## src/rtl/me_wb_stage.sv

```systemverilog
// ---------------------------------------------------------------------------
// me_wb_stage
//
// Memory-access / write-back stage directly downstream of the EX/ME pipeline
// register.
//
// Non-memory instructions retire one cycle after they are presented.
//
// Loads and stores go out on a variable-latency req/ack data-memory port.
// While an access is outstanding, upstream is stalled. The access is aborted
// on a misaligned address, or when no ack arrives within WAIT_MAX cycles.
//
// Handshake: dmem_req rises on the edge after an aligned memory op is
// captured. dmem_req, dmem_we, dmem_addr and dmem_wdata then stay constant
// until the edge on which dmem_ack is sampled high. dmem_rdata is taken on
// that same edge. dmem_ack is don't-care whenever dmem_req is low.
//
// Ports
//   clk, rst          clock; synchronous active-high reset
//   in_valid          EX/ME holds a valid instruction
//   alu_res_in        ALU result / byte address for loads and stores
//   wr_reg_in         destination register
//   store_data_in     store data
//   Ctrl_Mem2Reg_in   load
//   Ctrl_regWr_in     instruction writes the register file
//   Ctrl_MemWr_in     store (wins over Ctrl_Mem2Reg_in when both set)
//   stall_out         upstream must hold EX/ME (high while in ACCESS)
//   dmem_*            data-memory request port
//   wb_valid          one-cycle pulse per retired instruction
//   wb_regWr, wb_reg, wb_data   register-file write-back
//   mem_err           one-cycle pulse on misaligned access or timeout
//
// All outputs are registered.
// ---------------------------------------------------------------------------
module me_wb_stage #(
    parameter int WAIT_MAX = 15
) (
    input  logic        clk,
    input  logic        rst,
    input  logic        in_valid,
    input  logic [31:0] alu_res_in,
    input  logic [4:0]  wr_reg_in,
    input  logic [31:0] store_data_in,
    input  logic        Ctrl_Mem2Reg_in,
    input  logic        Ctrl_regWr_in,
    input  logic        Ctrl_MemWr_in,
    output logic        stall_out,
    output logic        dmem_req,
    output logic        dmem_we,
    output logic [31:0] dmem_addr,
    output logic [31:0] dmem_wdata,
    input  logic        dmem_ack,
    input  logic [31:0] dmem_rdata,
    output logic        wb_valid,
    output logic        wb_regWr,
    output logic [4:0]  wb_reg,
    output logic [31:0] wb_data,
    output logic        mem_err
);

    localparam int CW = $clog2(WAIT_MAX + 1);
    localparam logic [CW-1:0] CNT_LAST = CW'(WAIT_MAX - 1);

    typedef enum logic {
        IDLE   = 1'b0,
        ACCESS = 1'b1
    } state_t;

    state_t        state_q;
    logic [CW-1:0] cnt_q;

    // Captured instruction for the outstanding access.
    logic [4:0]    cap_reg_q;
    logic          cap_regwr_q;   // already cleared for stores
    logic          cap_load_q;    // Mem2Reg without MemWr
    logic [31:0]   cap_alu_q;

    // Registered output copies.
    logic          stall_q;
    logic          req_q;
    logic          we_q;
    logic [31:0]   addr_q;
    logic [31:0]   wdata_q;
    logic          wb_valid_q;
    logic          wb_regwr_q;
    logic [4:0]    wb_reg_q;
    logic [31:0]   wb_data_q;
    logic          mem_err_q;

    // Incoming instruction decode
    logic in_is_mem;
    logic in_misaligned;
    logic in_is_load;

    always_comb begin
        in_is_mem     = Ctrl_Mem2Reg_in | Ctrl_MemWr_in;
        in_misaligned = (alu_res_in[1:0] != 2'b00);
        // A store wins when both memory controls are set.
        in_is_load    = Ctrl_Mem2Reg_in & ~Ctrl_MemWr_in;
    end

    always_ff @(posedge clk) begin
        if (rst) begin
            state_q     <= IDLE;
            cnt_q       <= '0;
            cap_reg_q   <= '0;
            cap_regwr_q <= 1'b0;
            cap_load_q  <= 1'b0;
            cap_alu_q   <= '0;
            stall_q     <= 1'b0;
            req_q       <= 1'b0;
            we_q        <= 1'b0;
            addr_q      <= '0;
            wdata_q     <= '0;
            wb_valid_q  <= 1'b0;
            wb_regwr_q  <= 1'b0;
            wb_reg_q    <= '0;
            wb_data_q   <= '0;
            mem_err_q   <= 1'b0;
        end else begin
            // Pulses default low; wb_reg/wb_data/wb_regWr hold otherwise.
            wb_valid_q <= 1'b0;
            mem_err_q  <= 1'b0;

            case (state_q)
                IDLE: begin
                    if (in_valid) begin
                        if (!in_is_mem) begin
                            // Plain ALU op: retire next cycle.
                            wb_valid_q <= 1'b1;
                            wb_regwr_q <= Ctrl_regWr_in;
                            wb_reg_q   <= wr_reg_in;
                            wb_data_q  <= alu_res_in;
                        end else if (in_misaligned) begin
                            // Misaligned access: never reaches memory.
                            // wb_data keeps its previous value.
                            wb_valid_q <= 1'b1;
                            mem_err_q  <= 1'b1;
                            wb_regwr_q <= 1'b0;
                            wb_reg_q   <= wr_reg_in;
                        end else begin
                            cap_reg_q   <= wr_reg_in;
                            cap_regwr_q <= Ctrl_regWr_in & in_is_load;
                            cap_load_q  <= in_is_load;
                            cap_alu_q   <= alu_res_in;
                            req_q       <= 1'b1;
                            we_q        <= Ctrl_MemWr_in;
                            addr_q      <= alu_res_in;
                            wdata_q     <= store_data_in;
                            cnt_q       <= '0;
                            stall_q     <= 1'b1;
                            state_q     <= ACCESS;
                        end
                    end
                end

                ACCESS: begin
                    // Inputs are ignored here; upstream is held by stall_out.
                    if (dmem_ack) begin
                        // Ack beats a simultaneous timeout.
                        req_q      <= 1'b0;
                        stall_q    <= 1'b0;
                        state_q    <= IDLE;
                        wb_valid_q <= 1'b1;
                        wb_reg_q   <= cap_reg_q;
                        wb_regwr_q <= cap_regwr_q;
                        wb_data_q  <= cap_load_q ? dmem_rdata : cap_alu_q;
                    end else if (cnt_q == CNT_LAST) begin
                        // Timeout: abort, report the error and retire without a write.
                        req_q      <= 1'b0;
                        stall_q    <= 1'b0;
                        state_q    <= IDLE;
                        wb_valid_q <= 1'b1;
                        mem_err_q  <= 1'b1;
                        wb_regwr_q <= 1'b0;
                        wb_reg_q   <= cap_reg_q;
                    end else begin
                        cnt_q <= cnt_q + 1'b1;
                    end
                end

                default: begin
                    state_q <= IDLE;
                    req_q   <= 1'b0;
                    stall_q <= 1'b0;
                end
            endcase
        end
    end

    always_comb begin
        stall_out  = stall_q;
        dmem_req   = req_q;
        dmem_we    = we_q;
        dmem_addr  = addr_q;
        dmem_wdata = wdata_q;
        wb_valid   = wb_valid_q;
        wb_regWr   = wb_regwr_q;
        wb_reg     = wb_reg_q;
        wb_data    = wb_data_q;
        mem_err    = mem_err_q;
    end

endmodule

```

## config.mk

```make
export PLATFORM = asap7
export DESIGN_NAME = me_wb_stage
export DESIGN_NICKNAME = d
export VERILOG_FILES = /design/src/rtl/me_wb_stage.sv
export SDC_FILE = /design/constraint.sdc
export NUM_CORES = 1
export LEC_CHECK = 0
export BUFFER_PORTS_ARGS = -buffer_cell BUFx2_ASAP7_75t_R
export CORE_MARGIN = 1
export CORE_UTILIZATION = 53
export CORNER = WC
export CTS_CLUSTER_SIZE = 25
export DETAILED_ROUTE_END_ITERATION = 6
export PLACE_DENSITY = 0.81
export SLEW_MARGIN = 20
export SYNTH_ARGS = -nofsm -noshare
export SYNTH_HDL_FRONTEND = slang
export SYNTH_SLANG_ARGS = --single-unit
```

## constraint.sdc

```tcl
# times in ps, capacitances in fF
create_clock -name clk -period 430 [get_ports clk]
set_input_delay 21.5 -clock clk [delete_from_list [all_inputs] [get_ports clk]]
set_output_delay 21.5 -clock clk [all_outputs]
set_load 1 [all_outputs]
```

## asap7_excerpts/config.mk

```make
# Some lines of asap7/config.mk
# A value set with ?= is a default, which the design's own settings replace.
export DONT_USE_CELLS          = *x1p*_ASAP7* *xp*_ASAP7*
export DONT_USE_CELLS          += SDF* ICG*
export PLACE_DENSITY ?= 0.60
export MIN_ROUTING_LAYER       ?= M2
export MIN_CLK_ROUTING_LAYER   ?= M4
export MAX_ROUTING_LAYER       ?= M7
```

## asap7_excerpts/tech.lef

```lef
# Some lines of asap7/lef/asap7_tech_1x_201209.lef
LAYER M1
  TYPE ROUTING ;
  DIRECTION VERTICAL ;
  PITCH 0.036 ;
  WIDTH 0.018 ;
END M1
LAYER M2
  TYPE ROUTING ;
  DIRECTION HORIZONTAL ;
  WIDTH 0.018 ;
  PITCH 0.045 0.036 ;
END M2
LAYER M3
  TYPE ROUTING ;
  DIRECTION VERTICAL ;
  PITCH 0.036 ;
  WIDTH 0.018 ;
END M3
LAYER M4
  TYPE ROUTING ;
  DIRECTION HORIZONTAL ;
  PITCH 0.048 ;
  WIDTH 0.024 ;
END M4
LAYER M5
  TYPE ROUTING ;
  DIRECTION VERTICAL ;
  PITCH 0.048 ;
  WIDTH 0.024 ;
END M5
LAYER M6
  TYPE ROUTING ;
  DIRECTION HORIZONTAL ;
  PITCH 0.064 ;
  WIDTH 0.032 ;
END M6
LAYER M7
  TYPE ROUTING ;
  DIRECTION VERTICAL ;
  PITCH 0.064 ;
  WIDTH 0.032 ;
  TYPE ROUTING ;
  DIRECTION VERTICAL ;
END M7
# Some lines of asap7/lef/asap7sc7p5t_28_R_1x_220121a.lef
SITE asap7sc7p5t
  CLASS CORE ;
  SIZE 0.054 BY 0.270 ;
END asap7sc7p5t
```

## asap7_excerpts/setRC.tcl

```tcl
# Some lines of asap7/setRC.tcl
# kohm/um and fF/um, for estimates until the routed wires are extracted.
set_layer_rc -layer M2 -resistance 4.62311E-02 -capacitance 1.84542E-01
set_layer_rc -layer M3 -resistance 3.63251E-02 -capacitance 1.53955E-01
set_layer_rc -layer M4 -resistance 2.03083E-02 -capacitance 1.89434E-01
set_layer_rc -layer M5 -resistance 1.93005E-02 -capacitance 1.71593E-01
set_layer_rc -layer M6 -resistance 1.18619E-02 -capacitance 1.76146E-01
set_layer_rc -layer M7 -resistance 1.25311E-02 -capacitance 1.47030E-01
set_wire_rc -signal -resistance 3.23151E-02 -capacitance 1.73323E-01
set_wire_rc -clock -resistance 5.13971E-02 -capacitance 1.44549E-01
```

## asap7_excerpts/cells.lib

```liberty
/* Parts of the Liberty data used for synthesis and timing (excerpt, values as in the source). It
   holds, for a selection of cell families, the type with the most total area after synthesis of run
   1. Some cells of the worst setup path after layout of run 1 are included. Delay tables are given
   for some arcs of that path. Of an arc's conditions, only those that set its delay on the path are
   kept. The other tables are samples, cut to their first index points. Units and nominal
   conditions, the same in each file, are given once. Other cells, attributes and tables are
   omitted. */
/* asap7/lib/NLDM/asap7sc7p5t_INVBUF_RVT_SS_nldm_220122.lib.gz */
library (asap7sc7p5t_INVBUF_RVT_SS_nldm_211120) {
  delay_model : table_lookup;
  capacitive_load_unit (1,ff);
  leakage_power_unit : "1pW";
  time_unit : "1ps";
  voltage_unit : "1V";
  input_threshold_pct_fall : 50;
  input_threshold_pct_rise : 50;
  nom_temperature : 100;
  nom_voltage : 0.63;
  output_threshold_pct_fall : 50;
  output_threshold_pct_rise : 50;
  slew_lower_threshold_pct_fall : 10;
  slew_lower_threshold_pct_rise : 10;
  slew_upper_threshold_pct_fall : 90;
  slew_upper_threshold_pct_rise : 90;
  operating_conditions (PVT_0P63V_100C) {
    process : 1;
    temperature : 100;
    voltage : 0.63;
  }
  lu_table_template (delay_template_7x7_x1) {
    variable_1 : input_net_transition;
    variable_2 : total_output_net_capacitance;
  }
  cell (BUFx2_ASAP7_75t_R) {
    area : 0.0729;
    leakage_power () {
      value : 1885.9;
    }
    pin (Y) {
      direction : output;
      function : "A";
      max_capacitance : 92.16;
      timing () {
        related_pin : "A";
        timing_sense : positive_unate;
        timing_type : combinational;
        cell_rise (delay_template_7x7_x1) {
          index_1 ("5, 10, 20, 40, 80, 160, 320");
          index_2 ("1.44, 2.88, 5.76, 11.52, 23.04, 46.08, 92.16");
          values ( \
            "24.4071, 29.7048, 39.3654, 58.0474, 95.0163, 168.819, 316.285", \
            "26.3042, 31.6256, 41.1868, 59.9505, 96.839, 170.67, 318.201", \
            "29.897, 35.1704, 44.8399, 63.53, 100.531, 174.337, 321.807", \
            "36.702, 41.9959, 51.6744, 70.2806, 107.291, 181.112, 328.579", \
            "46.8935, 52.3365, 62.1418, 80.8792, 117.768, 191.583, 339.081", \
            "60.9308, 66.7068, 76.5867, 95.437, 132.318, 205.994, 353.48", \
            "79.8397, 86.3696, 96.8407, 115.442, 152.355, 226.391, 373.977" \
          );
        }
      }
    }
    pin (A) {
      direction : input;
      capacitance : 0.5065;
    }
  }
}
/* asap7/lib/NLDM/asap7sc7p5t_OA_RVT_SS_nldm_211120.lib.gz */
library (asap7sc7p5t_OA_RVT_SS_nldm_211120) {
  lu_table_template (delay_template_7x7_x1) {
    variable_1 : input_net_transition;
    variable_2 : total_output_net_capacitance;
  }
  power_lut_template (power_template_7x7_x1) {
    variable_1 : input_transition_time;
    variable_2 : total_output_net_capacitance;
  }
  cell (OA211x2_ASAP7_75t_R) {
    area : 0.11664;
    leakage_power () {
      value : 2244.72;
    }
    pin (Y) {
      direction : output;
      function : "(A1 * B * C) + (A2 * B * C)";
      max_capacitance : 92.16;
      timing () {
        related_pin : "B";
        timing_sense : positive_unate;
        timing_type : combinational;
        when : "(A1 * !A2 * C)";
        cell_rise (delay_template_7x7_x1) {
          index_1 ("5, 10, 20, 40, 80, 160, 320");
          index_2 ("1.44, 2.88, 5.76, 11.52, 23.04, 46.08, 92.16");
          values ( \
            "38.8606, 45.3558, 56.3004, 75.8177, 113.157, 187.057, 334.455", \
            "40.259, 46.7814, 57.7156, 77.2451, 114.58, 188.487, 335.882", \
            "42.9015, 49.4173, 60.3467, 79.8734, 117.222, 191.123, 338.524", \
            "48.0849, 54.5806, 65.5004, 85.0264, 122.377, 196.284, 343.685", \
            "56.939, 63.5229, 74.5486, 94.1304, 131.513, 205.408, 352.821", \
            "69.511, 76.3504, 87.5727, 107.378, 145.106, 218.968, 366.325", \
            "85.0829, 92.5913, 104.281, 124.368, 161.913, 236.003, 383.517" \
          );
        }
      }
      internal_power () {
        related_pin : "C";
        when : "(!A1 * A2 * B)";
        rise_power (power_template_7x7_x1) {
          index_1 ("5, 10, 20");
          index_2 ("1.44, 2.88");
          values ( \
            "0.144204, 0.147983", \
            "0.143526, 0.147316", \
            "0.142332, 0.146423" \
          );
        }
      }
    }
    pin (A1) {
      direction : input;
      capacitance : 0.452518;
    }
    pin (A2) {
      direction : input;
      capacitance : 0.481403;
    }
    pin (B) {
      direction : input;
      capacitance : 0.364942;
    }
    pin (C) {
      direction : input;
      capacitance : 0.375156;
    }
  }
}
/* asap7/lib/NLDM/asap7sc7p5t_SEQ_RVT_SS_nldm_220123.lib */
library (asap7sc7p5t_SEQ_RVT_SS_nldm_220123) {
  lu_table_template (delay_template_7x7) {
    variable_1 : input_net_transition;
    variable_2 : total_output_net_capacitance;
  }
  power_lut_template (passive_power_template_7x1) {
    variable_1 : input_transition_time;
  }
  cell (DFFHQNx1_ASAP7_75t_R) {
    area : 0.2916;
    leakage_power () {
      value : 3148.24;
    }
    pin (QN) {
      direction : output;
      function : "IQN";
      max_capacitance : 46.08;
    }
    pin (CLK) {
      direction : input;
      capacitance : 0.446638;
      internal_power () {
        when : "(!D * !QN)";
        fall_power (passive_power_template_7x1) {
          index_1 ("5, 10");
          values ( \
            "0.451302, 0.449199" \
          );
        }
      }
    }
    pin (D) {
      direction : input;
      capacitance : 0.524726;
    }
    ff (IQN,IQNN) {
      clocked_on : "CLK";
      next_state : "!D";
    }
  }
  cell (DFFHQNx2_ASAP7_75t_R) {
    area : 0.30618;
    pin (QN) {
      direction : output;
      function : "IQN";
      max_capacitance : 92.16;
      timing () {
        related_pin : "CLK";
        timing_sense : non_unate;
        timing_type : rising_edge;
        cell_rise (delay_template_7x7) {
          index_1 ("5, 10, 20, 40, 80, 160, 320");
          index_2 ("1.44, 2.88, 5.76, 11.52, 23.04, 46.08, 92.16");
          values ( \
            "78.6896, 87.5683, 101.587, 124.244, 163.483, 238.068, 385.693", \
            "80.509, 89.3779, 103.4, 126.055, 165.297, 239.879, 387.504", \
            "84.1702, 93.0629, 107.081, 129.742, 168.996, 243.565, 391.19", \
            "90.9783, 99.8561, 113.881, 136.535, 175.774, 250.363, 397.988", \
            "101.407, 110.293, 124.314, 146.972, 186.205, 260.792, 408.424", \
            "116.182, 125.067, 139.105, 161.771, 201.016, 275.582, 423.209", \
            "136.863, 145.749, 159.786, 182.452, 221.697, 296.338, 443.947" \
          );
        }
      }
    }
    pin (CLK) {
      direction : input;
      capacitance : 0.44817;
    }
    pin (D) {
      direction : input;
      capacitance : 0.52508;
    }
    ff (IQN,IQNN) {
      clocked_on : "CLK";
      next_state : "!D";
    }
  }
}
/* asap7/lib/NLDM/asap7sc7p5t_SIMPLE_RVT_SS_nldm_211120.lib.gz */
library (asap7sc7p5t_SIMPLE_RVT_SS_nldm_211120) {
  cell (AND2x2_ASAP7_75t_R) {
    area : 0.08748;
    leakage_power () {
      value : 2258.46;
    }
    pin (Y) {
      direction : output;
      function : "(A * B)";
      max_capacitance : 92.16;
    }
    pin (A) {
      direction : input;
      capacitance : 0.447496;
    }
    pin (B) {
      direction : input;
      capacitance : 0.490388;
    }
  }
}
```

# Cells and area after synthesis of run 1, for the excerpt's cell types
# synth_cell_usage
lib_cell	count	total_area_um2
DFFHQNx1	118	34.409
OA211x2	101	11.781
BUFx2	110	8.019
AND2x2	70	6.124
other types (19)	356	27.585
all cells	755	87.917

# Cell delays on the worst setup path of the routed design of run 1
# Extracted parasitics: loads include the wires, and delays are computed at the effective capacitance, not at the whole load.
# layout_launch
kind	register -> register
launch_clock_arrival_ps	120.4
# layout_path_arcs
lib_cell	arc	edges	input_wire_delay_ps	input_slew_ps	load_cap_fF	arc_delay_ps	t_out_ps
DFFHQNx2	CLK -> QN	rise -> rise	0.0	22.1	3.03	94.5	214.8
NAND2x2	A -> Y	rise -> fall	0.2	45.7	3.18	23.9	238.9
OR4x1	D -> Y	fall -> fall	0.2	24.3	2.62	74.9	313.9
BUFx6f	A -> Y	fall -> fall	0.2	42.6	10.69	43.5	357.6
BUFx3	A -> Y	fall -> fall	3.1	29.3	15.52	57.3	417.9
NAND2x1	B -> Y	fall -> rise	3.7	63.7	0.74	27.8	449.4
OA211x2	B -> Y	rise -> rise	0.1	30.1	0.86	42.9	492.4
BUFx2	A -> Y	rise -> rise	0.1	19.8	1.09	28.5	521.0
# layout_capture
arrival_ps	521.1
required_ps	529.9
path_slack_ps	8.8

==> run_results.csv, run 1 <==
group,metric,value,unit
global_routing,m3_usage,22.4,%
timing,tightest_slew,164,ps
routing,num_vias,7261,
synthesis,ys_ff_latch,118,
global_routing,grt_max_degree,45,
placement,hpwlAfterDp,1350,µm
die,pin_count,215,
routing,wl_m2,769,µm
die,rows,47,
cts,cts-root-buf,"BUFx4",
status,outcome,"finished, final reports clean",
timing,hold_viol,0,
synthesis,yosys-top-cells-area,"DFFHQNx1 39%, OA211x2 13%, BUFx2 9.1%",
cts,clk_pin_slew,22,ps
global_routing,grt_overflow,0,
synthesis,synth_area_per_cell,0.116,µm²
global_routing,use_m2,24.0,%
routing,wl_m3,1000,µm
hold_path,min_path_type,"input pin to flip-flop",
synthesis,ys_warn_count,1,
layout,finalNetCount,1155,
routing,wl_m4,245,µm
die,start_util,53.9,%
placement,numPortBuffers,214,
global_routing,busiest_layer,"M2",
placement,placed_cell_area,99.3,µm²
global_routing,grt_use_total,11.5,%
job,max_cap_viol_count,0,
global_routing,grt_pass1_wl,3300,µm
setup_path,worstPathRequired,530,ps
routing,wirelength,2120,µm
cts,cts_tree,"built",
synthesis,ys_seq_area_share,39.1,%
layout,antenna_cells,0,
routing,via_per_inst,6.29,
die,die_area,221,µm²
routing,avgRoutedWirePerCell,1.84,µm
routing,drcViolationCount,0,
routing,initialDrtViolationCount,149,
timing,slew_viol_final,0,
layout,area_growth_syn_to_layout,32.5,%
synthesis,synthTopCellsByCount,"118 x DFFHQNx1, 117 x INVx1, 110 x BUFx2, 101 x OA211x2, 70 x AND2x2",
synthesis,synthCells,755,
synthesis,synth_most_common_cell,"DFFHQNx1",
routing,final_antenna_net_count,0,
pwr,p_leak,1.74,µW
setup_path,crit_chain,"NAND2x2 > OR4x1 > BUFx6f > BUFx3 > NAND2x1 > OA211x2 > BUFx2",
setup_path,end_kind,"flip-flop",
synthesis,syn_area,87.9,µm²
cts,insertion_delay,122,ps
synthesis,synthesis.nets,863,
timing,setup_viol_count_final,0,
layout,final_area,117,µm²
timing,finalCritPeriodShare,98.0,%
setup_path,critPathKind,"flip-flop to flip-flop",
layout,fillers,813,
synthesis,synth_top_area_share,39.1,%
pwr,pwr_density_cell,6030,nW/µm²
cts,cts_setup_buffers,0,
synthesis,synth_top_area_cell,"DFFHQNx1",
die,die_h,14.9,µm
timing,rsz0062_at_grt,"no",
synthesis,ys_types,23,
cts,cts_buffers,17,
setup_path,slowest_delay,94,ps
cts,htree_levels,4,
die,die_x,14.9,µm
placement,gp_congestion,0.591,
cts,clockBufferDepth,2,
setup_path,cp-start-kind,"flip-flop",
timing,fin_worst_skew,8.92,ps
timing,fin_crit,421,ps
timing,fmax,2370,MHz
die,core_area,163,µm²
setup_path,worst_path_max_delay_cell,"DFFHQNx2",
synthesis,yosys_most_used_dff,"DFFHQNx1",
timing,max-slew-margin-rel,48.7,%
global_routing,first_global_vias,6958,
routing,dr.pass1.iters,4,
layout,drive_above_1_share,64.3,%
pwr,vdd.ir_drop.worst,0.00342,V
timing,hold-worst-slack,6.37,ps
setup_path,cp.arrival,521,ps
global_routing,m4_usage,5.34,%
synthesis,synthArstFlopShare,0,%
timing,totalNegativeSetupSlack,0,ps
cts,clkSinkCount,118,
setup_path,worstPathMaxFanout,18,
-- final timing paths --
kind                                                    end  depth (start not counted)                 startpoint  slack, ps
worst min-delay path              dmem_addr[9]$_SDFFE_PP0P_                          4              alu_res_in[9]          6
worst min register to register    dmem_addr[1]$_SDFFE_PP0P_                          2  dmem_addr[1]$_SDFFE_PP0P_         90
worst max register to register  dmem_wdata[12]$_SDFFE_PP0P_                          7         state_q$_SDFF_PP0_          9
worst max-delay path            dmem_wdata[12]$_SDFFE_PP0P_                          7         state_q$_SDFF_PP0_          9
-- worst max-delay path, delay by kind of cell, from the launching register on --
kind                   cells  cell delay, ps
AOI/OAI and AO/OA          1              43
and+or+nand+nor            3             127
buffers and inverters      3             129
DFF                        1              94
-- report_power, final --
| group | switching, µW | internal (µW) |
|---|---|---|
| clock | 117 | 198 |
| sequential | 6.54 | 273 |
| combinational | 45.2 | 62.1 |
| total | 169 | 533 |
-- what timing repair did --
item                      in CTS  in global routing
gates resized for setup        0                  0
hold buffers                 149                  8
hold endpoints to repair     116                  8
-- final cells by class --
cell class / instances / area, µm² / area share, %
multi-input cells: 400 / 39.3 / 33.8
flip-flops and latches: 118 / 34.4 / 29.5
repair buffers: 393 / 29.1 / 24.9
inverters: 117 / 5.16 / 4.43
clock buffers: 22 / 4.86 / 4.17
well taps: 94 / 2.74 / 2.35
clock inverters: 10 / 0.948 / 0.813
-- routing by layer --
metal  vias up  part of all wire, %
M7           -                    0
M6           0                    0
M5           2                  5.0
M4         115                   12
M3         482                   47
M2        3720                   36
M1        2942                    -
-- cells in the final DEF, fill, tap and decap left out, drive strengths merged --
master	synthesis	final
INV	117	127
OAI21	1	1
AND4	1	1
OR3	37	37
AOI21	5	5
AO32	1	1
AO21	4	4
OA21	47	47
NAND2	48	48
AND2	70	70
OA31	2	2
BUF	120	415
OAI22	1	1
OR5	2	2
OA211	101	101
OR2	33	33
OR4	3	3
DFFHQN	118	118
NOR2	44	44
-- through the flow --
stage	worst slack [ps]	total power (µW)	instances	utilization (%)
CTS	21.3	702	1146	71.1
detailed placement	41.7	377	965	60.9
global placement	42.6	376	965	60.9
floorplan	21.2	352	755	-
global route	3.10	718	1154	71.4
finish	8.80	703	1154	71.4
-- kinds of logic after synthesis --
family | Yosys count | synth area share [%]
and+or+nand+nor | 238 | 23.9
buffers and inverters | 237 | 16.1
AOI/OAI and AO/OA | 162 | 20.8
DFF | 118 | 39.1
No activity file was read; power rests on OpenSTA's default activity.
==> inputs of run 2 (changes only) <==
PLACE_DENSITY = 0.82   (was 0.81)
SKIP_CTS_REPAIR_TIMING = 1   (was not set)
==> run 2 against run 1 <==
Against the previous run:
- via count up 1.5%
- sequential power is essentially flat
- core utilization shrank 0.25 points
- critical path depth did not move
- clock power decreased by 7.6%
- hold slack better by 0.74 ps
- sequential cell count stayed put
- clock skew shrank 1.5 ps
==> run_results.csv, run 2 (synthesized netlist as in run 1, its figures left out) <==
group,metric,value,unit
cts,cts_tree,"built",
global_routing,use_m2,21.6,%
cts,clockBufferDepth,2,
timing,hold-worst-slack,7.11,ps
setup_path,cp-start-kind,"flip-flop",
setup_path,worstPathRequired,529,ps
cts,cts_buffers,17,
cts,htree_levels,4,
die,die_area,221,µm²
routing,num_vias,7369,
global_routing,grt_max_degree,39,
layout,regArea,34.4,µm²
setup_path,crit_chain,"NAND2x2 > OR4x1 > BUFx3 > BUFx3 > NAND2x1 > OA211x2 > BUFx2",
hold_path,min_path_type,"input pin to flip-flop",
hold_path,min_from,"alu_res_in[11]",
global_routing,grt_overflow,0,
setup_path,critPathKind,"flip-flop to flip-flop",
setup_path,reg2reg_depth,7,
setup_path,r2r-end,"dmem_wdata[21]$_SDFFE_PP0P_",
global_routing,m4_usage,5.38,%
die,pin_count,215,
global_routing,first_global_vias,6100,
die,core_area,163,µm²
timing,fin_worst_skew,7.39,ps
layout,fin_util,71.2,%
pwr,combPwrFrac,16.0,%
die,die_x,14.9,µm
global_routing,grt_use_total,10.0,%
pwr,p_int,523,µW
pwr,clkPwrFrac,42.7,%
setup_path,critPathBufInv,3,
hold_path,hold_end,"dmem_addr[11]$_SDFFE_PP0P_",
pwr,power_switching,154,µW
layout,fillers,743,
pwr,p_seq_share,41.3,%
timing,tightest_slew,170,ps
routing,dr.pass1.iters,4,
global_routing,grt_pass1_wl,2910,µm
timing,fin_crit,420,ps
timing,hold_viol,0,
status,outcome,"finished, final reports clean",
cts,insertion_delay,120,ps
layout,layout_common_cells,"380 x BUFx2, 117 x DFFHQNx1, 114 x INVx1",
placement,hpwlAfterDp,1340,µm
timing,max-slew-margin-rel,47.0,%
pwr,p_leak,1.74,µW
placement,numPortBuffers,214,
placement,gp_congestion,0.586,
layout,antenna_cells,0,
pwr,power.total,679,µW
setup_path,crit_family,"buffers and inverters",
timing,slew_viol_final,0,
setup_path,worst_path_max_delay_cell,"DFFHQNx2",
setup_path,end_kind,"flip-flop",
layout,multiInputGateArea,39.3,µm²
layout,area_growth_syn_to_layout,32.1,%
layout,final_common_cell,"BUFx2",
die,die_h,14.9,µm
global_routing,busiest_layer,"M2",
setup_path,cp.depth,7,
die,start_util,53.9,%
cts,clkSinkCount,118,
timing,totalNegativeSetupSlack,0,ps
setup_path,slowest_delay,107,ps
setup_path,r2r_slack,10,ps
timing,rsz0062_at_grt,"no",
timing,finalCritPeriodShare,97.6,%
routing,avgRoutedWirePerCell,1.82,µm
setup_path,worstPathMaxFanout,17,
hold_path,hold-path-cell-count,4,
pwr,switching_share,22.7,%
setup_path,crit_top_cell,"BUFx3",
routing,wirelength,2100,µm
routing,final_antenna_net_count,0,
pwr,vdd.ir_drop.worst,0.00261,V
cts,clk_pin_slew,21,ps
timing,setup_viol_count_final,0,
routing,drcViolationCount,0,
cts,cts-root-buf,"BUFx4",
pwr,pwr_density_cell,5850,nW/µm²
global_routing,m3_usage,18.0,%
setup_path,cp.arrival,519,ps
timing,fmax,2380,MHz
job,max_cap_viol_count,0,
layout,drive_above_1_share,64.3,%
setup_path,reg2reg_from,"state_q$_SDFF_PP0_",
die,rows,47,
routing,initialDrtViolationCount,123,
layout,finalNetCount,1154,
routing,via_per_inst,6.40,
[run 2: power groups by stage]
stage          Combinational [µW]  Clock (µW)  Sequential [µW]
6_report                      109         290              280
5_1_grt                       114         301              281
4_1_cts                      89.5         293              280
3_5_place_dp                 89.2           0              288
3_3_place_gp                 88.5           0              288
2_1_floorplan                65.0           0              287
[run 2: cell type report]
type                    instances  area share (%)
flip-flops and latches        118            29.6
multi-input cells             400            33.9
well taps                      94            2.36
repair buffers                392            25.1
clock inverters                 4           0.289
clock buffers                  26            4.27
inverters                     117            4.46
[run 2: worst max-delay path by stage]
| stage | start | endpoint | slack (ps) |
|---|---|---|---|
| 3_5_place_dp | state_q$_SDFF_PP0_ | wb_reg[1]$_SDFFE_PP0P_ | 30 |
| 5_1_grt | state_q$_SDFF_PP0_ | dmem_wdata[21]$_SDFFE_PP0P_ | 1 |
| 2_1_floorplan | state_q$_SDFF_PP0_ | dmem_wdata[2]$_SDFFE_PP0P_ | 21 |
| 3_3_place_gp | state_q$_SDFF_PP0_ | wb_reg[0]$_SDFFE_PP0P_ | 34 |
| 4_1_cts | state_q$_SDFF_PP0_ | wb_reg[1]$_SDFFE_PP0P_ | 23 |
| 6_report | state_q$_SDFF_PP0_ | dmem_wdata[21]$_SDFFE_PP0P_ | 10 |
[run 2: worst min-delay path: stages]
cell and delay, ps:
BUFx2 19, BUFx2 24, OR2x2 25, OA211x2 32
[run 2: through the flow]
| stage | instances | worst slack (ps) | area, µm² |
|---|---|---|---|
| floorplan | 755 | 21.2 | 87.9 |
| global placement | 965 | 34.3 | 99.4 |
| detailed placement | 965 | 29.6 | 99.4 |
| CTS | 995 | 23.1 | 105 |
| global route | 1151 | 1.11 | 116 |
| finish | 1151 | 10.1 | 116 |
[run 2: per-layer routing]
layer | share of wire, % | wire [µm]
M7 | 0 | 0
M6 | 0 | 0
M5 | 5.4 | 114
M4 | 12 | 258
M3 | 47 | 977
M2 | 36 | 750
==> inputs of run 3 (changes only) <==
clock period = 475 ps   (was 430 ps; I/O delays follow)
==> run 3 against run 2 <==
Against the previous run:
- clock skew down 0.27 ps
- non-clock buffer count down 19
- total power down 5.1%
- sequential cell count unchanged
- worst setup slack better by 25 ps
- hold slack worse by 0.54 ps
- die area unchanged
- first-iteration DRC count up 14%
- critical path type unchanged
- highest routed layer unchanged
==> run_results.csv, run 3 (synthesized netlist as in run 1, its figures left out) <==
group,metric,value,unit
pwr,pwr_density_cell,5590,nW/µm²
timing,hold_viol,0,
die,die_x,14.9,µm
die,core_area,163,µm²
timing,rsz0062_at_grt,"no",
placement,dp_slack,61.0,ps
timing,setup_viol_count_final,0,
die,die_area,221,µm²
setup_path,crit_family,"compound AO/OA/AOI/OAI gates",
setup_path,worstPathRequired,586,ps
setup_path,reg2reg_from,"state_q$_SDFF_PP0_",
setup_path,cp.arrival,551,ps
die,die_h,14.9,µm
cts,htree_levels,4,
layout,fillers,790,
timing,fmax,2280,MHz
placement,hpwlAfterDp,1320,µm
cts,cts_tree,"built",
routing,avgRoutedWirePerCell,1.83,µm
setup_path,worstPathMaxFanout,64,
timing,finalCritPeriodShare,92.5,%
cts,cts-root-buf,"BUFx4",
timing,fin_crit,440,ps
pwr,vdd.ir_drop.worst,0.00255,V
placement,numPortBuffers,214,
layout,final_common_cell,"BUFx2",
setup_path,crit_chain,"BUFx3 > OAI22x1 > BUFx6f > OA211x2 > OA21x2",
die,rows,47,
setup_path,critPathKind,"flip-flop to flip-flop",
layout,area_growth_syn_to_layout,31.1,%
routing,wl_m2,738,µm
timing,fin_worst_skew,7.12,ps
global_routing,grt_use_total,9.98,%
die,pin_count,215,
setup_path,worst_path_max_delay_cell,"OA211x2",
routing,drcViolationCount,0,
routing,wl_m3,978,µm
routing,wirelength,2070,µm
pwr,power.total,644,µW
global_routing,grt_max_degree,65,
setup_path,critPathBufInv,2,
setup_path,cp-startpoint,"state_q$_SDFF_PP0_",
setup_path,end_kind,"flip-flop",
setup_path,slowest_delay,95,ps
setup_path,cp-start-kind,"flip-flop",
layout,layout_common_cells,"365 x BUFx2, 117 x DFFHQNx1, 114 x INVx1",
layout,antenna_cells,0,
die,start_util,53.9,%
job,max_cap_viol_count,0,
routing,wl_m4,255,µm
cts,clk_pin_slew,22,ps
layout,finalNetCount,1135,
timing,fin_ws,35.4,ps
cts,insertion_delay,120,ps
layout,fin_util,70.7,%
global_routing,grt_overflow,0,
layout,drive_above_1_share,63.7,%
cts,clkSinkCount,118,
routing,dr.pass1.iters,4,
global_routing,first_global_vias,6019,
cts,cts_buffers,17,
routing,final_antenna_net_count,0,
status,outcome,"finished, final reports clean",
cts,clockBufferDepth,2,
hold_path,min_path_type,"input pin to flip-flop",
routing,num_vias,7322,
placement,gp_congestion,0.589,
global_routing,grt_pass1_wl,2870,µm
timing,slew_viol_final,0,
timing,totalNegativeSetupSlack,0,ps
timing,tightest_slew,174,ps
routing,initialDrtViolationCount,140,
timing,max-slew-margin-rel,45.8,%
hold_path,min_from,"store_data_in[13]",
routing,via_per_inst,6.46,
pwr,p_leak,1.72,µW
==> run 3: metal layers <==
layer | track usage [%] | up-vias | share of wire [%]
M5 | 4.37 | 0 | 4.8
M4 | 5.78 | 122 | 12
M7 | 0 | - | 0
M3 | 18.0 | 540 | 47
M6 | 0 | 0 | 0
M2 | 21.1 | 3759 | 36
M1 | - | 2901 | -
==> run 3: final cells by class <==
| class | instances | area, µm² | share of cell area (%) |
|---|---|---|---|
| inverter | 117 | 5.18 | 4.49 |
| multi-input combinational | 400 | 39.3 | 34.1 |
| timing repair buffer | 373 | 27.6 | 23.9 |
| clock buffer | 29 | 5.85 | 5.07 |
| sequential | 118 | 34.4 | 29.9 |
| clock inverter | 2 | 0.146 | 0.127 |
| tap | 94 | 2.74 | 2.38 |
==> run 3: tightest hold or removal path, stage by stage <==
cell and delay [ps]:
BUFx2 24, BUFx2 27, BUFx2 27, OA211x2 46
==> run 3: stage by stage <==
stage	hold WS [ps]	instance area (µm²)	cells
global route	-0.756	115	1133
finish	6.57	115	1133
global placement	79.5	98.6	956
floorplan	41.4	87.9	755
detailed placement	79.8	98.6	956
CTS	-51.2	105	987
==> run 3: worst paths after layout <==
path                                  to  slack (ps)  depth (start not counted)
max             wb_data[26]$_SDFFE_PP0P_          35                          5
min          dmem_wdata[13]$_SDFFE_PP0P_           7                          4
max reg2reg     wb_data[26]$_SDFFE_PP0P_          35                          5
min reg2reg    dmem_addr[0]$_SDFFE_PP0P_          91                          2
==> run 3: power breakdown <==
group          leakage, µW  switching [µW]  internal, µW
registers            0.310            5.89           247
clock network        0.123            93.4           200
logic                 1.28            40.4          54.8
total                 1.72             140           503
